$ cat config.mk
export PLATFORM = ihp-sg13g2
export DESIGN_NAME = bmp_load_sequencer
export DESIGN_NICKNAME = d
export VERILOG_FILES = /design/src/rtl/bmp_load_sequencer.sv
export SDC_FILE = /design/constraint.sdc
export NUM_CORES = 1
export LEC_CHECK = 0
export ABC_AREA = 1
export ABC_CLOCK_PERIOD_IN_PS = 3400
export BUFFER_PORTS_ARGS = -buffer_cell sg13g2_buf_2
export CAP_MARGIN = 20
export CORE_MARGIN = 35
export CORE_UTILIZATION = 61
export DETAILED_ROUTE_END_ITERATION = 12
export PLACE_DENSITY_LB_ADDON = 0.08
export SETUP_SLACK_MARGIN = 0.3
export SYNTH_ARGS = -nofsm -noshare
export SYNTH_HDL_FRONTEND = slang
export SYNTH_SLANG_ARGS = --single-unit
$ cat constraint.sdc
create_clock -name clk -period 3.4 [get_ports clk]
set_input_delay 0.17 -clock clk [delete_from_list [all_inputs] [get_ports clk]]
set_output_delay 0.17 -clock clk [all_outputs]
set_load 0.02 [all_outputs]
$ cat src/rtl/bmp_load_sequencer.sv
// bmp_load_sequencer: reads a 24-bit BMP from SD, checks the header, then walks the pixel array
// byte by byte and hands sector-buffer addresses to a consumer. Define BMP_LOAD_TIMEOUT_EN for a read watchdog.
module bmp_load_sequencer #(
  parameter int SECTOR_LOG2    = 9,
  parameter int TIMEOUT_CYCLES = 1000000
) (
  input  logic                   clk,
  input  logic                   rst,
  input  logic                   start,
  input  logic [31:0]            file_sector,
  output logic                   done,
  output logic                   fail,
  output logic                   sd_rd_req,
  output logic [31:0]            sd_rd_sector,
  input  logic                   sd_rd_done,
  input  logic                   sd_rd_err,
  output logic                   hdr_check_en,
  input  logic                   hdr_complite,
  input  logic                   hdr_fail,
  input  logic [15:0]            pix_offset,
  input  logic [15:0]            pix_width,
  input  logic [15:0]            pix_height,
  output logic                   pix_valid,
  input  logic                   pix_ready,
  output logic [SECTOR_LOG2-1:0] pix_addr,
  output logic [1:0]             pix_comp,
  output logic                   pix_last
);

  typedef enum logic [3:0] {
    ST_IDLE, ST_RD_HDR, ST_CHECK, ST_RELEASE, ST_INIT, ST_SEEK,
    ST_RD_PIX, ST_EMIT, ST_ADVANCE, ST_DONE, ST_FAIL
  } state_t;

  state_t                 state_r, state_n;
  logic [31:0]            file_sector_r, loaded_sector_r, byte_pos_r;
  logic [15:0]            width_r, height_r, x_r, y_r;
  logic [1:0]             comp_r, pad_r;
  logic                   go_ok_r;
  logic [31:0]            tgt_s;
  logic [1:0]             w3_lsb_s, pad_s;
  logic                   last_s, timeout_s;
  logic                   sd_rd_req_n, hdr_check_en_n, pix_valid_n, pix_last_n, done_n, fail_n;
  logic [31:0]            sd_rd_sector_n;
  logic [SECTOR_LOG2-1:0] pix_addr_n;
  logic [1:0]             pix_comp_n;

  assign tgt_s    = file_sector_r + {{SECTOR_LOG2{1'b0}}, byte_pos_r[31:SECTOR_LOG2]};
  // Row padding only depends on (width*3) mod 4, so the low two bits suffice.
  assign w3_lsb_s = pix_width[1:0] * 2'd3;
  assign pad_s    = 2'd0 - w3_lsb_s;
  assign last_s   = (comp_r == 2'd2) && (x_r == width_r - 16'd1) && (y_r == height_r - 16'd1);

`ifdef BMP_LOAD_TIMEOUT_EN
  logic [31:0] tmo_cnt_r;

  // Watchdog: counts cycles of an outstanding read; requests are always separated by an idle cycle.
  always_ff @(posedge clk) begin
    if (rst || !sd_rd_req) begin
      tmo_cnt_r <= 32'd0;
    end else begin
      tmo_cnt_r <= tmo_cnt_r + 32'd1;
    end
  end

  assign timeout_s = sd_rd_req && (tmo_cnt_r == 32'(TIMEOUT_CYCLES - 1));
`else
  // Watchdog compiled out: reads wait indefinitely.
  assign timeout_s = (TIMEOUT_CYCLES < 0);
`endif

  // Next-state decode; read error beats read done, header fail beats header pass.
  always_comb begin
    state_n = state_r;
    case (state_r)
      ST_IDLE:    state_n = start ? ST_RD_HDR : ST_IDLE;
      ST_RD_HDR: begin
        if (sd_rd_err)       state_n = ST_FAIL;
        else if (sd_rd_done) state_n = ST_CHECK;
        else if (timeout_s)  state_n = ST_FAIL;
        else                 state_n = ST_RD_HDR;
      end
      ST_CHECK:   state_n = (hdr_fail || hdr_complite) ? ST_RELEASE : ST_CHECK;
      ST_RELEASE: state_n = go_ok_r ? ST_INIT : ST_FAIL;
      ST_INIT:    state_n = (pix_width == 16'd0 || pix_height == 16'd0) ? ST_DONE : ST_SEEK;
      ST_SEEK:    state_n = (tgt_s == loaded_sector_r) ? ST_EMIT : ST_RD_PIX;
      ST_RD_PIX: begin
        if (sd_rd_err)       state_n = ST_FAIL;
        else if (sd_rd_done) state_n = ST_EMIT;
        else if (timeout_s)  state_n = ST_FAIL;
        else                 state_n = ST_RD_PIX;
      end
      ST_EMIT:    state_n = pix_ready ? ST_ADVANCE : ST_EMIT;
      ST_ADVANCE: state_n = last_s ? ST_DONE : ST_SEEK;
      ST_DONE:    state_n = start ? ST_DONE : ST_IDLE;
      ST_FAIL:    state_n = start ? ST_FAIL : ST_IDLE;
      default:    state_n = ST_IDLE;
    endcase
  end

  // Output decode from the upcoming state so every output can be registered.
  always_comb begin
    sd_rd_req_n    = 1'b0;
    sd_rd_sector_n = 32'd0;
    hdr_check_en_n = 1'b0;
    pix_valid_n    = 1'b0;
    pix_addr_n     = {SECTOR_LOG2{1'b0}};
    pix_comp_n     = 2'd0;
    pix_last_n     = 1'b0;
    done_n         = 1'b0;
    fail_n         = 1'b0;
    case (state_n)
      ST_RD_HDR: begin
        sd_rd_req_n    = 1'b1;
        sd_rd_sector_n = (state_r == ST_IDLE) ? file_sector : file_sector_r;
      end
      ST_RD_PIX: begin
        sd_rd_req_n    = 1'b1;
        sd_rd_sector_n = tgt_s;
      end
      ST_CHECK: hdr_check_en_n = 1'b1;
      ST_EMIT: begin
        pix_valid_n = 1'b1;
        pix_addr_n  = byte_pos_r[SECTOR_LOG2-1:0];
        pix_comp_n  = comp_r;
        pix_last_n  = last_s;
      end
      ST_DONE: done_n = 1'b1;
      ST_FAIL: fail_n = 1'b1;
      default: done_n = 1'b0;
    endcase
  end

  // State and registered outputs.
  always_ff @(posedge clk) begin
    if (rst) begin
      state_r      <= ST_IDLE;
      sd_rd_req    <= 1'b0;
      sd_rd_sector <= 32'd0;
      hdr_check_en <= 1'b0;
      pix_valid    <= 1'b0;
      pix_addr     <= {SECTOR_LOG2{1'b0}};
      pix_comp     <= 2'd0;
      pix_last     <= 1'b0;
      done         <= 1'b0;
      fail         <= 1'b0;
    end else begin
      state_r      <= state_n;
      sd_rd_req    <= sd_rd_req_n;
      sd_rd_sector <= sd_rd_sector_n;
      hdr_check_en <= hdr_check_en_n;
      pix_valid    <= pix_valid_n;
      pix_addr     <= pix_addr_n;
      pix_comp     <= pix_comp_n;
      pix_last     <= pix_last_n;
      done         <= done_n;
      fail         <= fail_n;
    end
  end

  // Pixel walk datapath: file position, raster counters and loaded-sector tracking.
  always_ff @(posedge clk) begin
    if (rst) begin
      file_sector_r   <= 32'd0;
      loaded_sector_r <= 32'd0;
      byte_pos_r      <= 32'd0;
      width_r         <= 16'd0;
      height_r        <= 16'd0;
      x_r             <= 16'd0;
      y_r             <= 16'd0;
      comp_r          <= 2'd0;
      pad_r           <= 2'd0;
      go_ok_r         <= 1'b0;
    end else begin
      case (state_r)
        ST_IDLE: if (state_n == ST_RD_HDR) file_sector_r <= file_sector;
        ST_RD_HDR: if (state_n == ST_CHECK) loaded_sector_r <= file_sector_r;
        ST_CHECK: if (state_n == ST_RELEASE) go_ok_r <= ~hdr_fail;
        ST_INIT: begin
          byte_pos_r <= {16'd0, pix_offset};
          pad_r      <= pad_s;
          width_r    <= pix_width;
          height_r   <= pix_height;
          x_r        <= 16'd0;
          y_r        <= 16'd0;
          comp_r     <= 2'd0;
        end
        ST_RD_PIX: if (state_n == ST_EMIT) loaded_sector_r <= tgt_s;
        ST_ADVANCE: begin
          if (comp_r == 2'd2) begin
            comp_r <= 2'd0;
            if (x_r == width_r - 16'd1) begin
              x_r        <= 16'd0;
              y_r        <= y_r + 16'd1;
              byte_pos_r <= byte_pos_r + 32'd1 + {30'd0, pad_r};
            end else begin
              x_r        <= x_r + 16'd1;
              byte_pos_r <= byte_pos_r + 32'd1;
            end
          end else begin
            comp_r     <= comp_r + 2'd1;
            byte_pos_r <= byte_pos_r + 32'd1;
          end
        end
        default: go_ok_r <= go_ok_r;
      endcase
    end
  end

endmodule

$ cat ihp-sg13g2_excerpts/config.mk
# From ihp-sg13g2/config.mk (excerpt)
# A value set with ?= is a default, which the design's own settings replace.
export DONT_USE_CELLS += \
sg13g2_lgcp_1 \
sg13g2_sighold \
sg13g2_slgcp_1 \
sg13g2_dfrbp_2
export IO_PLACER_V ?= Metal2
export IO_PLACER_H ?= Metal3
export MIN_ROUTING_LAYER    ?= Metal2
export MAX_ROUTING_LAYER    ?= Metal5
$ cat ihp-sg13g2_excerpts/tech.lef
# From ihp-sg13g2/lef/sg13g2_tech.lef (excerpt)
LAYER Metal2
  TYPE ROUTING ;
  DIRECTION VERTICAL ;
  PITCH 0.48 ;
  WIDTH 0.20 ;
END Metal2
LAYER Metal3
  TYPE ROUTING ;
  DIRECTION HORIZONTAL ;
  PITCH 0.42 ;
  WIDTH 0.20 ;
END Metal3
LAYER Metal4
  TYPE ROUTING ;
  DIRECTION VERTICAL ;
  PITCH 0.48 ;
  WIDTH 0.20 ;
END Metal4
LAYER Metal5
  TYPE ROUTING ;
  DIRECTION HORIZONTAL ;
  PITCH 0.42 ;
  WIDTH 0.20 ;
END Metal5
# From ihp-sg13g2/lef/sg13g2_stdcell.lef (excerpt)
SITE CoreSite
  CLASS CORE ;
  SIZE 0.48 BY 3.78 ;
END CoreSite
$ cat ihp-sg13g2_excerpts/setRC.tcl
# From ihp-sg13g2/setRC.tcl (excerpt)
# Resistance in kohm and capacitance in pF, per um of wire. Final timing uses extracted values instead.
set_layer_rc -layer Metal2 -resistance 2.53519E-03 -capacitance 1.69121E-04
set_layer_rc -layer Metal3 -resistance 1.54329E-03 -capacitance 1.82832E-04
set_layer_rc -layer Metal4 -resistance 6.31424E-04 -capacitance 1.66454E-04
set_layer_rc -layer Metal5 -resistance 6.84051E-04 -capacitance 8.57431E-05
set_wire_rc -signal -resistance 2.07259E-03 -capacitance 1.73072E-04
set_wire_rc -clock -resistance 2.48603E-03 -capacitance 1.44812E-04
$ cat ihp-sg13g2_excerpts/cells.lib
/* An excerpt, not the whole library; the values are those that the flow read. It holds, for a
   selection of cell families, the type with the most instances after synthesis of run 1. Some cells
   of the worst setup path after synthesis of run 1 are included. Some of that path's arcs have
   their delay table, in full. Further tables are examples, with their first few index points only.
   Other cells, attributes and tables are omitted. */
/* ihp-sg13g2/lib/sg13g2_stdcell_typ_1p20V_25C.lib */
library (sg13g2_stdcell_typ_1p20V_25C) {
  delay_model : table_lookup;
  capacitive_load_unit (1,pf);
  leakage_power_unit : "1pW";
  time_unit : "1ns";
  voltage_unit : "1V";
  nom_temperature : 25;
  nom_voltage : 1.2;
  operating_conditions (sg13g2_stdcell_typ_1p20V_25C) {
    process : 1;
    temperature : 25;
    voltage : 1.2;
  }
  power_lut_template (POWER_7x7ds1) {
    variable_1 : input_transition_time;
    variable_2 : total_output_net_capacitance;
  }
  lu_table_template (TIMING_DELAY_7x7ds1) {
    variable_1 : input_net_transition;
    variable_2 : total_output_net_capacitance;
  }
  power_lut_template (passive_POWER_7x1ds1) {
    variable_1 : input_transition_time;
  }
  cell (sg13g2_a21oi_1) {
    area : 9.072;
    cell_leakage_power : 114.477;
    pin (Y) {
      direction : "output";
      function : "!((A1*A2)+B1)";
    }
    pin (A1) {
      direction : "input";
      capacitance : 0.00301392;
      rise_capacitance : 0.00298592;
      fall_capacitance : 0.00304192;
    }
    pin (A2) {
      direction : "input";
      capacitance : 0.00304949;
      rise_capacitance : 0.00309582;
      fall_capacitance : 0.00300316;
    }
    pin (B1) {
      direction : "input";
      capacitance : 0.00287829;
      rise_capacitance : 0.0029488;
      fall_capacitance : 0.00280779;
    }
  }
  cell (sg13g2_dfrbpq_1) {
    area : 48.9888;
    cell_leakage_power : 510.516;
    pin (Q) {
      direction : "output";
      function : "IQ";
    }
    pin (CLK) {
      direction : "input";
      capacitance : 0.00276968;
      rise_capacitance : 0.00296935;
      fall_capacitance : 0.00253673;
      internal_power () {
        rise_power (passive_POWER_7x1ds1) {
          index_1 ("0.0186, 0.0966");
          values ( \
            "0.0110468, 0.0106605" \
          );
        }
      }
    }
    pin (D) {
      direction : "input";
      capacitance : 0.00141962;
      rise_capacitance : 0.00140953;
      fall_capacitance : 0.00142972;
    }
    pin (RESET_B) {
      direction : "input";
      capacitance : 0.00508666;
      rise_capacitance : 0.00509659;
      fall_capacitance : 0.00507838;
    }
    ff (IQ,IQN) {
      clear : "RESET_B'";
      clocked_on : "CLK";
      next_state : "D";
    }
  }
  cell (sg13g2_inv_1) {
    area : 5.4432;
    cell_leakage_power : 63.0032;
    pin (Y) {
      direction : "output";
      function : "!(A)";
    }
    pin (A) {
      direction : "input";
      capacitance : 0.00286745;
      rise_capacitance : 0.0029192;
      fall_capacitance : 0.00281571;
    }
  }
  cell (sg13g2_nand2_1) {
    area : 7.2576;
    cell_leakage_power : 81.2456;
    pin (Y) {
      direction : "output";
      function : "!(A*B)";
      internal_power () {
        related_pin : "B";
        rise_power (POWER_7x7ds1) {
          index_1 ("0.0186, 0.0966, 0.174");
          index_2 ("0.001, 0.0234, 0.039");
          values ( \
            "0.00191815, 0.00206323, 0.00203896", \
            "0.00176814, 0.00192937, 0.00193448", \
            "0.00188254, 0.00186873, 0.00190522" \
          );
        }
      }
    }
    pin (A) {
      direction : "input";
      capacitance : 0.00288593;
      rise_capacitance : 0.00292764;
      fall_capacitance : 0.00284422;
    }
    pin (B) {
      direction : "input";
      capacitance : 0.00297812;
      rise_capacitance : 0.00309603;
      fall_capacitance : 0.0028602;
    }
  }
  cell (sg13g2_nand3_1) {
    area : 9.072;
    pin (Y) {
      direction : "output";
      function : "!(A*B*C)";
      timing () {
        related_pin : "A";
        timing_sense : negative_unate;
        timing_type : combinational;
        cell_fall (TIMING_DELAY_7x7ds1) {
          index_1 ("0.0186, 0.0966, 0.174, 0.3294, 0.6408, 1.263, 2.5074");
          index_2 ("0.001, 0.0234, 0.039, 0.0648, 0.108, 0.18, 0.3");
          values ( \
            "0.0439296, 0.180243, 0.273306, 0.426913, 0.684112, 1.11264, 1.82685", \
            "0.0694206, 0.217081, 0.310674, 0.464647, 0.722055, 1.15111, 1.86538", \
            "0.0856332, 0.252329, 0.347774, 0.502035, 0.759518, 1.18809, 1.90242", \
            "0.108146, 0.311207, 0.416124, 0.575859, 0.834069, 1.2623, 1.97746", \
            "0.140848, 0.401689, 0.527262, 0.708536, 0.98259, 1.41476, 2.12781", \
            "0.187646, 0.531913, 0.692326, 0.915855, 1.23504, 1.70455, 2.43509", \
            "0.254861, 0.712685, 0.926169, 1.21319, 1.61689, 2.17871, 2.99382" \
          );
        }
      }
    }
    pin (A) {
      direction : "input";
      capacitance : 0.00287977;
      rise_capacitance : 0.00291574;
      fall_capacitance : 0.0028438;
    }
    pin (B) {
      direction : "input";
      capacitance : 0.00300949;
      rise_capacitance : 0.00311491;
      fall_capacitance : 0.00290407;
    }
    pin (C) {
      direction : "input";
      capacitance : 0.00297917;
      rise_capacitance : 0.00310025;
      fall_capacitance : 0.00285809;
    }
  }
  cell (sg13g2_nor2_1) {
    area : 7.2576;
    cell_leakage_power : 82.9235;
    pin (Y) {
      direction : "output";
      function : "!(A+B)";
    }
    pin (A) {
      direction : "input";
      capacitance : 0.00304068;
      rise_capacitance : 0.00301218;
      fall_capacitance : 0.00306918;
    }
    pin (B) {
      direction : "input";
      capacitance : 0.00291906;
      rise_capacitance : 0.00299277;
      fall_capacitance : 0.00284534;
    }
  }
  cell (sg13g2_nor2_2) {
    area : 10.8864;
    pin (Y) {
      direction : "output";
      function : "!(A+B)";
      timing () {
        related_pin : "B";
        timing_sense : negative_unate;
        timing_type : combinational;
        cell_rise (TIMING_DELAY_7x7ds1) {
          index_1 ("0.0186, 0.0966, 0.174, 0.3294, 0.6408, 1.263, 2.5074");
          index_2 ("0.001, 0.0234, 0.039, 0.0648, 0.108, 0.18, 0.3");
          values ( \
            "0.0310609, 0.0993172, 0.144975, 0.219761, 0.344584, 0.552478, 0.899323", \
            "0.0515849, 0.133242, 0.179925, 0.255235, 0.380412, 0.588677, 0.935714", \
            "0.062146, 0.161613, 0.212425, 0.289809, 0.415365, 0.623506, 0.970105", \
            "0.0767924, 0.204997, 0.266687, 0.354271, 0.486423, 0.696637, 1.04305", \
            "0.0960221, 0.26652, 0.346924, 0.456857, 0.612191, 0.839146, 1.19266", \
            "0.121341, 0.34647, 0.454533, 0.599503, 0.797765, 1.07213, 1.46405", \
            "0.153764, 0.45101, 0.594452, 0.790402, 1.05603, 1.41106, 1.90204" \
          );
        }
      }
    }
    pin (A) {
      direction : "input";
      capacitance : 0.00580332;
      rise_capacitance : 0.0057576;
      fall_capacitance : 0.00584904;
    }
    pin (B) {
      direction : "input";
      capacitance : 0.00560432;
      rise_capacitance : 0.00575112;
      fall_capacitance : 0.00545751;
    }
  }
}
* Cells and area after synthesis of run 1, for the excerpt's cell types *
instances and area
  cell              number  area (µm²)
  nand2_1           311     2257.1
  inv_1             276     1502.3
  nor2_1            245     1778.1
  dfrbpq_1          216     10581.6
  a21oi_1           172     1560.4
  nand3_1           121     1097.7
  nor2_2            23      250.4
  other types (29)  663     7468.1
  all cells         2027    26495.8

* Worst setup path after synthesis of run 1, arc by arc *
Ideal clock, no wire load.

start of the path
  kind = reg-to-reg
  clock arrival at the launching flip-flop = 0.0000 ns

arc by arc
  cell              arc       transitions   slew at the input (ns)  load capacitance (pF)  arc delay (ns)  arrival at the output (ns)
  dfrbpq_1          CLK -> Q  rise -> fall  0.0000                  0.0168                 0.1839          0.1839
  buf_16            A -> X    fall -> fall  0.0597                  0.0189                 0.0858          0.2697
  nor2_2            B -> Y    fall -> rise  0.0210                  0.0139                 0.0713          0.3410
  nand4_1           A -> Y    rise -> fall  0.0749                  0.0134                 0.1779          0.5189
  nor2_2            B -> Y    fall -> rise  0.1837                  0.0108                 0.1073          0.6262
  nand2_2           A -> Y    rise -> fall  0.0893                  0.0105                 0.0715          0.6977
  nor2_2            B -> Y    fall -> rise  0.0552                  0.0139                 0.0836          0.7814
  nand4_1           A -> Y    rise -> fall  0.0797                  0.0036                 0.0986          0.8800
  buf_4             A -> X    fall -> fall  0.0856                  0.0133                 0.1032          0.9832
  nand3b_1          A_N -> Y  fall -> fall  0.0276                  0.0036                 0.0954          1.0786
  buf_4             A -> X    fall -> fall  0.0588                  0.0134                 0.0904          1.1690
  nor2_2            B -> Y    fall -> rise  0.0267                  0.0080                 0.0551          1.2241
  [... 7 more ...]  --        --            --                      --                     --              --
  nor2_2            B -> Y    fall -> rise  0.0419                  0.0058                 0.0526          2.0384
  inv_2             A -> Y    rise -> fall  0.0460                  0.0114                 0.0379          2.0763
  nor2_2            B -> Y    fall -> rise  0.0281                  0.0088                 0.0578          2.1341
  nand3_1           A -> Y    rise -> fall  0.0554                  0.0112                 0.1205          2.2546
  nor2_2            B -> Y    fall -> rise  0.1188                  0.0088                 0.0846          2.3392
  nand4_1           A -> Y    rise -> fall  0.0705                  0.0051                 0.1081          2.4474
  nand3b_1          A_N -> Y  fall -> fall  0.1000                  0.0115                 0.1732          2.6206
  nand2_2           A -> Y    fall -> rise  0.1231                  0.0029                 0.0462          2.6667
  nand3_1           A -> Y    rise -> fall  0.0362                  0.0080                 0.0931          2.7598
  nor2_2            B -> Y    fall -> rise  0.0916                  0.0127                 0.0925          2.8523
  o21ai_1           A2 -> Y   rise -> fall  0.0804                  0.0055                 0.0786          2.9309
  a21oi_2           B1 -> Y   fall -> rise  0.0558                  0.0014                 0.0538          2.9847

end of the path
  arrival = 2.9847 ns
  data required time = 3.2783 ns
  path slack = 0.2936 ns

==> results of run 1 <==
## routing by layer
metal / vias up / share of wire (%)
Metal5: - / 0.020
Metal4: 2 / 7.5
Metal3: 702 / 39
Metal2: 6716 / 53
Metal1: 7646 / -
## logic make-up after synthesis
kind of cell    synth area share (%)
xor+xnor                        5.37
flops                           39.9
compound gates                  13.0
other cells                   0.0274
buf+inv                         12.9
simple gates                    28.8
## cell usage in the layout, fill, tap and decap left out, drive strengths merged, types with 23 or more instances in the layout
cell type    n
a21oi      173
o21ai      136
tiehi      216
nand3      121
nor3        42
xnor2       89
nor2b       63
dfrbpq     216
a22oi       46
inv        296
buf        538
nor2       268
nor4        23
nand2      340
## what timing repair did
item,CTS,global route
setup buffers,161,69
resized for setup,90,176
endpoints found under the hold margin,0,1
hold buffers,0,1
pin swaps,96,95
setup endpoints to repair,93,133
## worst paths after layout
kind                                           to       startpoint  slack (ps)
worst max-delay path                byte_pos_r[6]       width_r[0]         -30
worst min-delay path            file_sector_r[24]  file_sector[24]          50
worst max register to register      byte_pos_r[6]       width_r[0]         -30
worst min register to register       height_r[13]     height_r[13]         300
## synth_stat cells (all sizes together)
library cell,number,area share (%)
nand2,340,9.7
inv,296,6.3
nor2,268,7.7
dfrbpq,216,40
a21oi,173,5.9
o21ai,136,4.7
buf,132,6.6
nand3,121,4.1
xnor2,89,4.9
nor2b,63,2.2
a22oi,46,1.9
nor3,42,1.5
nor4,23,1.0
nand2b,20,0.71
nand4,18,0.74
nand3b,12,0.58
and2,9,0.31
xor2,9,0.49
a221oi,6,0.33
and3,4,0.19
a21o,3,0.14
tiehi,1,0.027
## registers in the layout (all words and copies together), names as in the netlist, 2 cells and up
register         cells
byte_pos_r          32
file_sector_r       32
loaded_sector_r     32
sd_rd_sector        32
height_r            16
width_r             16
x_r                 16
y_r                 16
pix_addr             9
state_r              4
comp_r               2
pix_comp             2
## power by group through the flow
stage / clock (mW) / sequential [mW] / combinational [mW]
after floorplan: 0 / 4.18 / 2.41
after detailed placement: 0 / 4.25 / 2.94
final: 2.03 / 4.23 / 3.61
after global placement: 0 / 4.24 / 2.85
after global routing: 2.14 / 4.26 / 3.96
after CTS: 2.05 / 4.22 / 3.27
## stage by stage
step           area [µm²]  util (%)  power, mW
2_1_floorplan       28100         -       6.58
3_3_place_gp        28700      67.4       7.09
3_5_place_dp        28700      67.4       7.19
4_1_cts             31700      74.6       9.55
5_1_grt             33000      77.6       10.4
6_report            33000      77.6       9.87
## final cells by class
| class | count | share of cell area (%) |
|---|---|---|
| clock buffers | 33 | 4.20 |
| inverters | 296 | 5.17 |
| multi-input cells | 1382 | 39.9 |
| flip-flops and latches | 216 | 32.1 |
| tie cells | 216 | 4.75 |
| repair buffers | 506 | 13.8 |
## worst max-delay path, delay by kind of cell, from the launching register on
kind / cells / cell delay, ps
AOI/OAI and AO/OA: 2 / 150
xor gates and xnor gates: 1 / 150
buffers and inverters: 18 / 1300
DFF: 1 / 200
and+or+nand+nor: 13 / 1500
==> impl_metrics.py, run 1 <==
metrics = {
    "clocking": {
        "cts_buffers": 32,
        "insertion_delay_ps": 310,
        "clock-sinks": 216,
        "clk_pin_slew_ps": 30,
        "h-tree-depth": 2,
        "cts_tree": "built",
        "cts_max_path_buffers": 3,
        "cts_root_buffer": "buf_8",
    },
    "placed_design": {
        "dp_hpwl_mm": 44.5,
        "dp_slack_ps": -113,
        "gp_congestion": 0.536,
        "io_buffers": 136,
        "place_inst": 2385,
    },
    "timing": {
        "rsz0062_at_grt": "yes",
        "finalSetupViolations": 4,
        "drv_fanout": 0,
        "max_slew_margin_pct": 85.0,
        "final.setup.tns_ps": -69.3,
        "holdWs_ps": 50.2,
        "min_period_ps": 3430,
        "skew_ps": 12.1,
        "worst_slew_pin_slew_ps": 375,
        "maxSlewViolCount": 0,
        "setup_ws_ps": -31.1,
        "fmax_mhz": 291,
        "timing.final.crit_share_pct": 101,
        "hold_viol": 0,
    },
    "routing": {
        "finalWirelength_mm": 60.3,
        "dr_total_vias": 15066,
        "drt-metal2-wl_mm": 32.2,
        "post-route-drc-count": 0,
        "viasPerCell": 5.69,
        "wl_metal3_mm": 23.5,
        "firstDrtPassIters": 5,
        "drtIter0Drc": 828,
        "wl_per_cell_um": 22.8,
        "ant_nets": 0,
        "wl_metal4_mm": 4.54,
    },
    "cells_and_area": {
        "fillers": 1872,
        "final_cells": 2649,
        "nets": 2738,
        "drive_gt1_share_pct": 18.9,
        "regArea_um2": 10600,
        "area_growth_pct": 24.6,
        "n_antenna_cell": 0,
        "multiInputGateArea_um2": 13200,
    },
    "worst_setup_path": {
        "cp-start-kind": "flop",
        "endpoint_kind": "flop",
        "crit_top_cell": "buf_1",
        "critPathKind": "reg -> reg",
        "critPathMaxStageDelay_ps": 210,
        "cp.arrival_ps": 3610,
        "slowest_stage": "nand3b_1",
        "path_max_fanout": 4,
        "required_ps": 3580,
        "r2r_cells": 34,
    },
    "grt": {
        "antenna_found_initial": 0,
        "metal3_usage_pct": 13.7,
        "grt_max_degree": 9,
        "grt_pass1_wl_mm": 89.6,
        "grt_use_metal2_pct": 25.4,
        "metal4_usage_pct": 0.486,
        "grtUsageTotal_pct": 9.57,
        "grt_overflow_total": 0,
        "busiest_layer": "Metal2",
        "grt_pass1_vias": 13753,
    },
    "power_and_ir_drop": {
        "p_per_area_nw_per_um2": 299,
        "power_frac_comb_pct": 36.6,
        "peakVddDrop_v": 0.00859,
        "p_leak_nw": 802,
        "clock_power_share_pct": 20.6,
        "p_seq_share_pct": 42.8,
        "p_sw_share_pct": 30.7,
        "p_switching_mw": 3.03,
        "p_int_mw": 6.84,
    },
    "floorplanning": {
        "die-area_um2": 77500,
        "row_count": 54,
        "ios": 137,
        "die_h_um": 278,
        "start_util_pct": 62.3,
        "coreArea_um2": 42500,
        "die_w_um": 278,
        "taps": 0,
    },
    "logic_synthesis": {
        "syn_inst": 2027,
        "ys_seq_area_share_pct": 39.9,
        "yosysUniqueCellTypes": 36,
        "avgSynthCellArea_um2": 13.1,
        "yosysWarnings": 1,
        "ys_ff_latch": 216,
        "syn_area_um2": 26500,
    },
    "run_status": {
        "status": "complete, but fails checks",
        "violations": "setup timing",
    },
    "run": {
        "max_cap_viol_count": 0,
    },
    "min_path": {
        "holdCritPathClass": "in -> reg",
        "hold_depth": 3,
    },
}
Note: power is estimated with default switching activity, not from simulation.
==> run 2, diff against run 1 <==
--- a/config.mk
+++ b/config.mk
@@ -6,11 +6,12 @@
 export NUM_CORES = 1
 export LEC_CHECK = 0
 export ABC_AREA = 1
-export ABC_CLOCK_PERIOD_IN_PS = 3400
+export ABC_CLOCK_PERIOD_IN_PS = 4100
 export BUFFER_PORTS_ARGS = -buffer_cell sg13g2_buf_2
 export CAP_MARGIN = 20
 export CORE_MARGIN = 35
-export CORE_UTILIZATION = 61
+export CORE_UTILIZATION = 65
+export CTS_CLUSTER_SIZE = 5
 export DETAILED_ROUTE_END_ITERATION = 12
 export PLACE_DENSITY_LB_ADDON = 0.08
 export SETUP_SLACK_MARGIN = 0.3
==> constraint.sdc (replaced) <==
create_clock -name clk -period 4.1 [get_ports clk]
set_input_delay 0.205 -clock clk [delete_from_list [all_inputs] [get_ports clk]]
set_output_delay 0.205 -clock clk [all_outputs]
set_load 0.02 [all_outputs]
==> run 2 against run 1 <==
- the run now ends clean
- maximum frequency fell by 5.5%
- clock skew rose by 4.5 ps
- sequential cell count did not move
- cell count fell by 5.2%
- critical path depth fell by 6
- worst hold slack improved by 6.8 ps
- critical path type unchanged
- critical endpoint is now byte_pos_r[19]
==> impl_metrics.py, run 2 (same netlist as run 1, synthesis figures left out) <==
metrics = {
    "grt": {
        "grt_pass1_vias": 13139,
        "antenna_found_initial": 0,
        "grt_max_degree": 9,
        "grt_overflow_total": 0,
        "grt_pass1_wl_mm": 87.3,
        "grtUsageTotal_pct": 9.86,
    },
    "worst_setup_path": {
        "cp.arrival_ps": 3830,
        "path_buf_inv": 3,
        "reg2reg_from": "width_r[2]",
        "crit_family": "simple AND/OR/NAND/NOR gates",
        "r2r_cells": 28,
        "crit_top_cell": "nor2_2",
        "cp-start-kind": "flop",
        "endpoint_kind": "flop",
        "rr_endpoint": "byte_pos_r[19]",
        "critPathKind": "reg -> reg",
        "rrSetupSlack_ps": 470,
        "crit_cells": 28,
        "critPathMaxStageDelay_ps": 230,
        "slowest_stage": "nand3b_1",
        "path_max_fanout": 4,
        "required_ps": 4300,
    },
    "min_path": {
        "holdCritPathClass": "in -> reg",
        "worst_hold_path.endpoint": "go_ok_r",
        "hold_start": "hdr_fail",
        "hold_depth": 2,
    },
    "clocking": {
        "cts_tree": "built",
        "cts_root_buffer": "buf_8",
        "clk_pin_slew_ps": 20,
        "clock-sinks": 216,
        "insertion_delay_ps": 320,
        "cts_buffers": 53,
        "holdBufCountCts": 0,
        "cts_max_path_buffers": 3,
        "h-tree-depth": 3,
    },
    "floorplanning": {
        "die_h_um": 272,
        "die-area_um2": 73900,
        "row_count": 52,
        "die_w_um": 272,
        "coreArea_um2": 39600,
        "ios": 137,
        "start_util_pct": 66.9,
        "taps": 0,
    },
    "power_and_ir_drop": {
        "power_frac_comb_pct": 30.4,
        "p_seq_share_pct": 39.8,
        "peakVddDrop_v": 0.00606,
        "p_leak_nw": 694,
        "clock_power_share_pct": 29.9,
        "p_int_mw": 6.26,
        "p_switching_mw": 2.58,
        "p_sw_share_pct": 29.2,
        "p_per_area_nw_per_um2": 278,
    },
    "placed_design": {
        "io_buffers": 136,
        "place_area_um2": 28300,
        "dp_hpwl_mm": 44.9,
        "dp_slack_ps": 145,
        "gp_congestion": 0.529,
    },
    "timing": {
        "maxSlewViolCount": 0,
        "max_slew_margin_pct": 85.1,
        "setup_ws_ps": 469,
        "hold_viol": 0,
        "rsz0062_at_grt": "no",
        "final.setup.tns_ps": 0,
        "skew_ps": 16.6,
        "timing.final.crit_share_pct": 88.6,
        "drv_fanout": 0,
        "finalSetupViolations": 0,
        "fmax_mhz": 275,
        "worst_slew_pin_slew_ps": 375,
        "min_period_ps": 3630,
    },
    "routing": {
        "wl_metal4_mm": 4.19,
        "drtIter0Drc": 931,
        "viasPerCell": 5.72,
        "finalWirelength_mm": 58.4,
        "post-route-drc-count": 0,
        "firstDrtPassIters": 5,
        "dr_total_vias": 14367,
        "wl_per_cell_um": 23.2,
        "ant_nets": 0,
        "top_layer_used": "Metal5",
        "wl_metal3_mm": 22.4,
        "drt-metal2-wl_mm": 31.8,
    },
    "cells_and_area": {
        "final_cell_mix": "nand2_1, inv_1, nor2_1",
        "area_growth_pct": 19.8,
        "drive_gt1_share_pct": 13.3,
        "final_common_cell": "nand2_1",
        "nets": 2596,
        "postLayoutCellArea_um2": 31700,
        "n_antenna_cell": 0,
    },
    "run": {
        "max_cap_viol_count": 0,
    },
    "run_status": {
        "status": "finished clean",
    },
}
[run 2: cell count changes in the layout (fill, tap and decap cells not counted), moves of 21 or more]
| cell | previous run | this run |
|---|---|---|
| buf_1 | 308 | 186 |
| nor2_1 | 178 | 239 |
| nor2_2 | 90 | 29 |
| buf_2 | 170 | 143 |
| nand2_1 | 273 | 294 |
| nand2_2 | 67 | 46 |
[run 2: area by class of cell]
cell class / instances / area (µm²)
tie: 216 / 1570
fill: 1716 / 7880
inverter: 296 / 1670
multi-input combinational: 1382 / 12600
sequential: 216 / 10600
clock inverter: 1 / 5.44
timing repair buffer: 343 / 2890
clock buffer: 58 / 2410
[run 2: per-stage QoR]
step	power, mW	utilization, %	std cells	hold slack, ps
5_1_grt	9.25	80.1	2512	24.4
2_1_floorplan	5.46	-	2242	273
6_report	8.84	80.1	2512	57.0
3_3_place_gp	5.79	71.5	2356	289
4_1_cts	8.54	77.8	2418	34.3
3_5_place_dp	5.88	71.5	2356	295
[run 2: power groups by stage]
stage | combinational [mW] | clock [mW] | sequential [mW]
6_report | 2.68 | 2.64 | 3.52
5_1_grt | 2.97 | 2.74 | 3.54
4_1_cts | 2.38 | 2.64 | 3.52
3_5_place_dp | 2.34 | 0 | 3.54
3_3_place_gp | 2.26 | 0 | 3.52
2_1_floorplan | 2.00 | 0 | 3.46
[run 2: worst max path at each step]
stage | endpoint | slack, ps | startpoint
3_3_place_gp | loaded_sector_r[29] | 330 | byte_pos_r[9]
3_5_place_dp | loaded_sector_r[20] | 140 | byte_pos_r[9]
6_report | byte_pos_r[19] | 470 | width_r[2]
5_1_grt | byte_pos_r[19] | 190 | width_r[2]
2_1_floorplan | byte_pos_r[19] | 990 | width_r[1]
4_1_cts | sd_rd_sector[10] | 290 | file_sector_r[0]
[run 2: metal layers]
metal | GRT usage [%] | up-vias
Metal1 | - | 7380
Metal2 | 26.6 | 6336
Metal3 | 13.8 | 645
Metal4 | 0.324 | 6
Metal5 | 0 | -
[run 2: timing repair]
action | 4_1_cts | 5_1_grt
setup endpoints to repair | 45 | 90
pin swaps | 2 | 38
resized for setup | 6 | 61
setup buffers | 3 | 94
hold endpoints to repair | 0 | 0
==> run 3, diff against run 2 <==
--- a/config.mk
+++ b/config.mk
@@ -5,7 +5,7 @@
 export SDC_FILE = /design/constraint.sdc
 export NUM_CORES = 1
 export LEC_CHECK = 0
-export ABC_AREA = 1
+export ABC_AREA = 0
 export ABC_CLOCK_PERIOD_IN_PS = 4100
 export BUFFER_PORTS_ARGS = -buffer_cell sg13g2_buf_2
 export CAP_MARGIN = 20
==> run 3 against run 2 <==
- cell count shrank 5.2%
- die area grew 6.0%
- maximum frequency grew 12%
- combinational power shrank 35%
- critical path depth shrank 15
- utilization shrank 4.5 points
- global-route usage grew 0.65 points
- count of clock-buffer cells in the layout is the same
- non-clock buffer count shrank 69
- critical endpoint is now pix_addr[8]
- largest cell class unchanged
- largest power group unchanged
==> impl_metrics.py, run 3 <==
metrics = {
    "floorplanning": {
        "die_w_um": 280,
        "row_count": 54,
        "ios": 137,
        "taps": 0,
        "die_h_um": 280,
        "coreArea_um2": 42800,
        "start_util_pct": 66.9,
        "die-area_um2": 78300,
    },
    "clocking": {
        "h-tree-depth": 3,
        "cts_max_path_buffers": 3,
        "cts_buffers": 53,
        "cts_setup_buffers": 0,
        "clk_pin_slew_ps": 20,
        "holdBufCountCts": 0,
        "cts_tree": "built",
        "insertion_delay_ps": 320,
        "clock-sinks": 216,
        "post_cts_resized": 0,
        "cts_root_buffer": "buf_8",
    },
    "timing": {
        "max_slew_margin_pct": 76.9,
        "final.setup.tns_ps": 0,
        "maxSlewViolCount": 0,
        "timing.final.crit_share_pct": 79.4,
        "rsz0062_at_grt": "no",
        "fmax_mhz": 307,
        "worst_slew_pin_slew_ps": 579,
        "hold_viol": 0,
        "skew_ps": 13.2,
        "min_period_ps": 3250,
        "drv_fanout": 0,
        "holdWs_ps": 64.3,
        "finalSetupViolations": 0,
    },
    "cells_and_area": {
        "postLayoutCellArea_um2": 32400,
        "fillers": 1944,
        "area_growth_pct": 13.0,
        "regArea_um2": 10600,
        "final_common_cell": "nand2_1",
        "nets": 2465,
        "final_cells": 2381,
        "final_cell_mix": "nand2_1, dfrbpq_1, tiehi",
        "n_antenna_cell": 0,
        "drive_gt1_share_pct": 9.58,
        "multiInputGateArea_um2": 15200,
    },
    "logic_synthesis": {
        "synthTopCellsByCount": "nand2_1, dfrbpq_1, nor2_1, buf_1, a21oi_1",
        "synth_mux_area_share_pct": 2.29,
        "ys_seq_area_share_pct": 37.0,
        "synth_ff_type": "dfrbpq_1",
        "synthTopCellsByArea": "dfrbpq_1, nand2_1, a21oi_1",
        "netlist.top_cell.by_area": "dfrbpq_1",
        "syn_inst": 2100,
        "synth_comb_area_leader": "simple AND/OR/NAND/NOR gates",
        "synthXorXnorAreaFrac_pct": 7.05,
        "avgSynthCellArea_um2": 13.6,
        "synth_compound_area_share_pct": 15.1,
        "ys_ff_latch": 216,
        "yosysUniqueCellTypes": 38,
        "synth_top_area_share_pct": 37.0,
        "synth-simple-area-share_pct": 28.6,
        "syn_area_um2": 28600,
        "synth.most_common_cell": "nand2_1",
        "yosysWarnings": 1,
    },
    "worst_setup_path": {
        "crit_cells": 13,
        "crit_top_cell": "o21ai_1",
        "slowest_stage": "o21ai_1",
        "critPathMaxStageDelay_ps": 390,
        "critPathKind": "reg -> reg",
        "crit_family": "simple AND/OR/NAND/NOR gates",
        "rr_endpoint": "pix_addr[8]",
        "path_buf_inv": 1,
        "crit_path_end": "pix_addr[8]",
        "reg2reg_from": "file_sector_r[1]",
        "startpoint": "file_sector_r[1]",
        "crit_chain": "a22oi_1, o21ai_1, nand4_1, nand2_1, o21ai_1, xnor2_1, a221oi_1, nand4_1, nor4_2, and2_1, o21ai_1, buf_1, nor3_1",
        "rrSetupSlack_ps": 850,
        "required_ps": 4280,
        "r2r_cells": 13,
        "path_max_fanout": 8,
        "cp.arrival_ps": 3430,
        "endpoint_kind": "flop",
        "cp-start-kind": "flop",
    },
    "grt": {
        "grt_max_degree": 9,
        "grt_overflow_total": 0,
        "antenna_found_initial": 0,
        "grt_pass1_vias": 14238,
        "grt_pass1_wl_mm": 97.8,
        "grtUsageTotal_pct": 10.5,
    },
    "placed_design": {
        "dp_hpwl_mm": 51.2,
        "place_inst": 2322,
        "io_buffers": 136,
        "place_area_um2": 29900,
        "gp_congestion": 0.570,
    },
    "power_and_ir_drop": {
        "p_total_mw": 7.76,
        "peakVddDrop_v": 0.0115,
        "p_per_area_nw_per_um2": 240,
        "p_leak_nw": 838,
    },
    "run_status": {
        "status": "finished clean",
    },
    "min_path": {
        "hold_depth": 3,
        "holdCritPathClass": "in -> reg",
    },
    "routing": {
        "wl_metal4_mm": 4.45,
        "wl_metal3_mm": 26.5,
        "ant_nets": 0,
        "wl_per_cell_um": 26.9,
        "finalWirelength_mm": 64.1,
        "post-route-drc-count": 0,
        "drt-metal2-wl_mm": 33.1,
        "dr_total_vias": 15209,
        "firstDrtPassIters": 5,
        "viasPerCell": 6.39,
        "drtIter0Drc": 1202,
    },
    "run": {
        "max_cap_viol_count": 0,
    },
}
-- run 3: worst min-delay path by stage --
| stage | slack [ps] | to | start |
|---|---|---|---|
| after floorplan | 270 | go_ok_r | go_ok_r |
| after global placement | 290 | go_ok_r | go_ok_r |
| after detailed placement | 300 | go_ok_r | go_ok_r |
| after CTS | 40 | width_r[5] | pix_width[5] |
| after global routing | 10 | file_sector_r[11] | file_sector[11] |
| final | 60 | file_sector_r[14] | file_sector[14] |
-- run 3: where the power goes --
group	internal, mW	switching (mW)
logic	0.669	1.07
clock network	1.87	0.776
registers	3.22	0.165
-- run 3: through the flow --
stage	worst slack, ps	util, %
after detailed placement	926	69.9
after global routing	571	75.6
after global placement	1050	69.9
final	845	75.6
after floorplan	1830	-
after CTS	899	75.6
-- run 3: worst register-to-register path: stages (launching register included) --
cell,delay (ps)
dfrbpq_1,270
a22oi_1,180
o21ai_1,390
nand4_1,370
nand2_1,280
o21ai_1,190
xnor2_1,130
a221oi_1,160
nand4_1,170
nor4_2,210
and2_1,160
o21ai_1,260
buf_1,240
nor3_1,110
-- run 3: per-layer routing --
layer   share of wire [%]  GRT usage, %
Metal2                 52          27.6
Metal3                 41          15.4
Metal4                6.9         0.368
Metal5               0.11             0
-- run 3: area by class of cell --
cell class,count,area share (%)
multi-input cells,1550,47.0
flip-flops and latches,216,32.7
clock buffers,58,7.46
repair buffers,274,6.91
tie cells,216,4.85
inverters,66,1.11
clock inverters,1,0.0168
-- run 3: cells by family (layout without fill, tap and decap cells) --
kind of cell / Yosys count / count (layout)
compound gates: 440 / 440
xor+xnor: 139 / 139
buf+inv: 333 / 399
flops: 216 / 216
mux: 35 / 35
other cells: 1 / 216
simple gates: 936 / 936
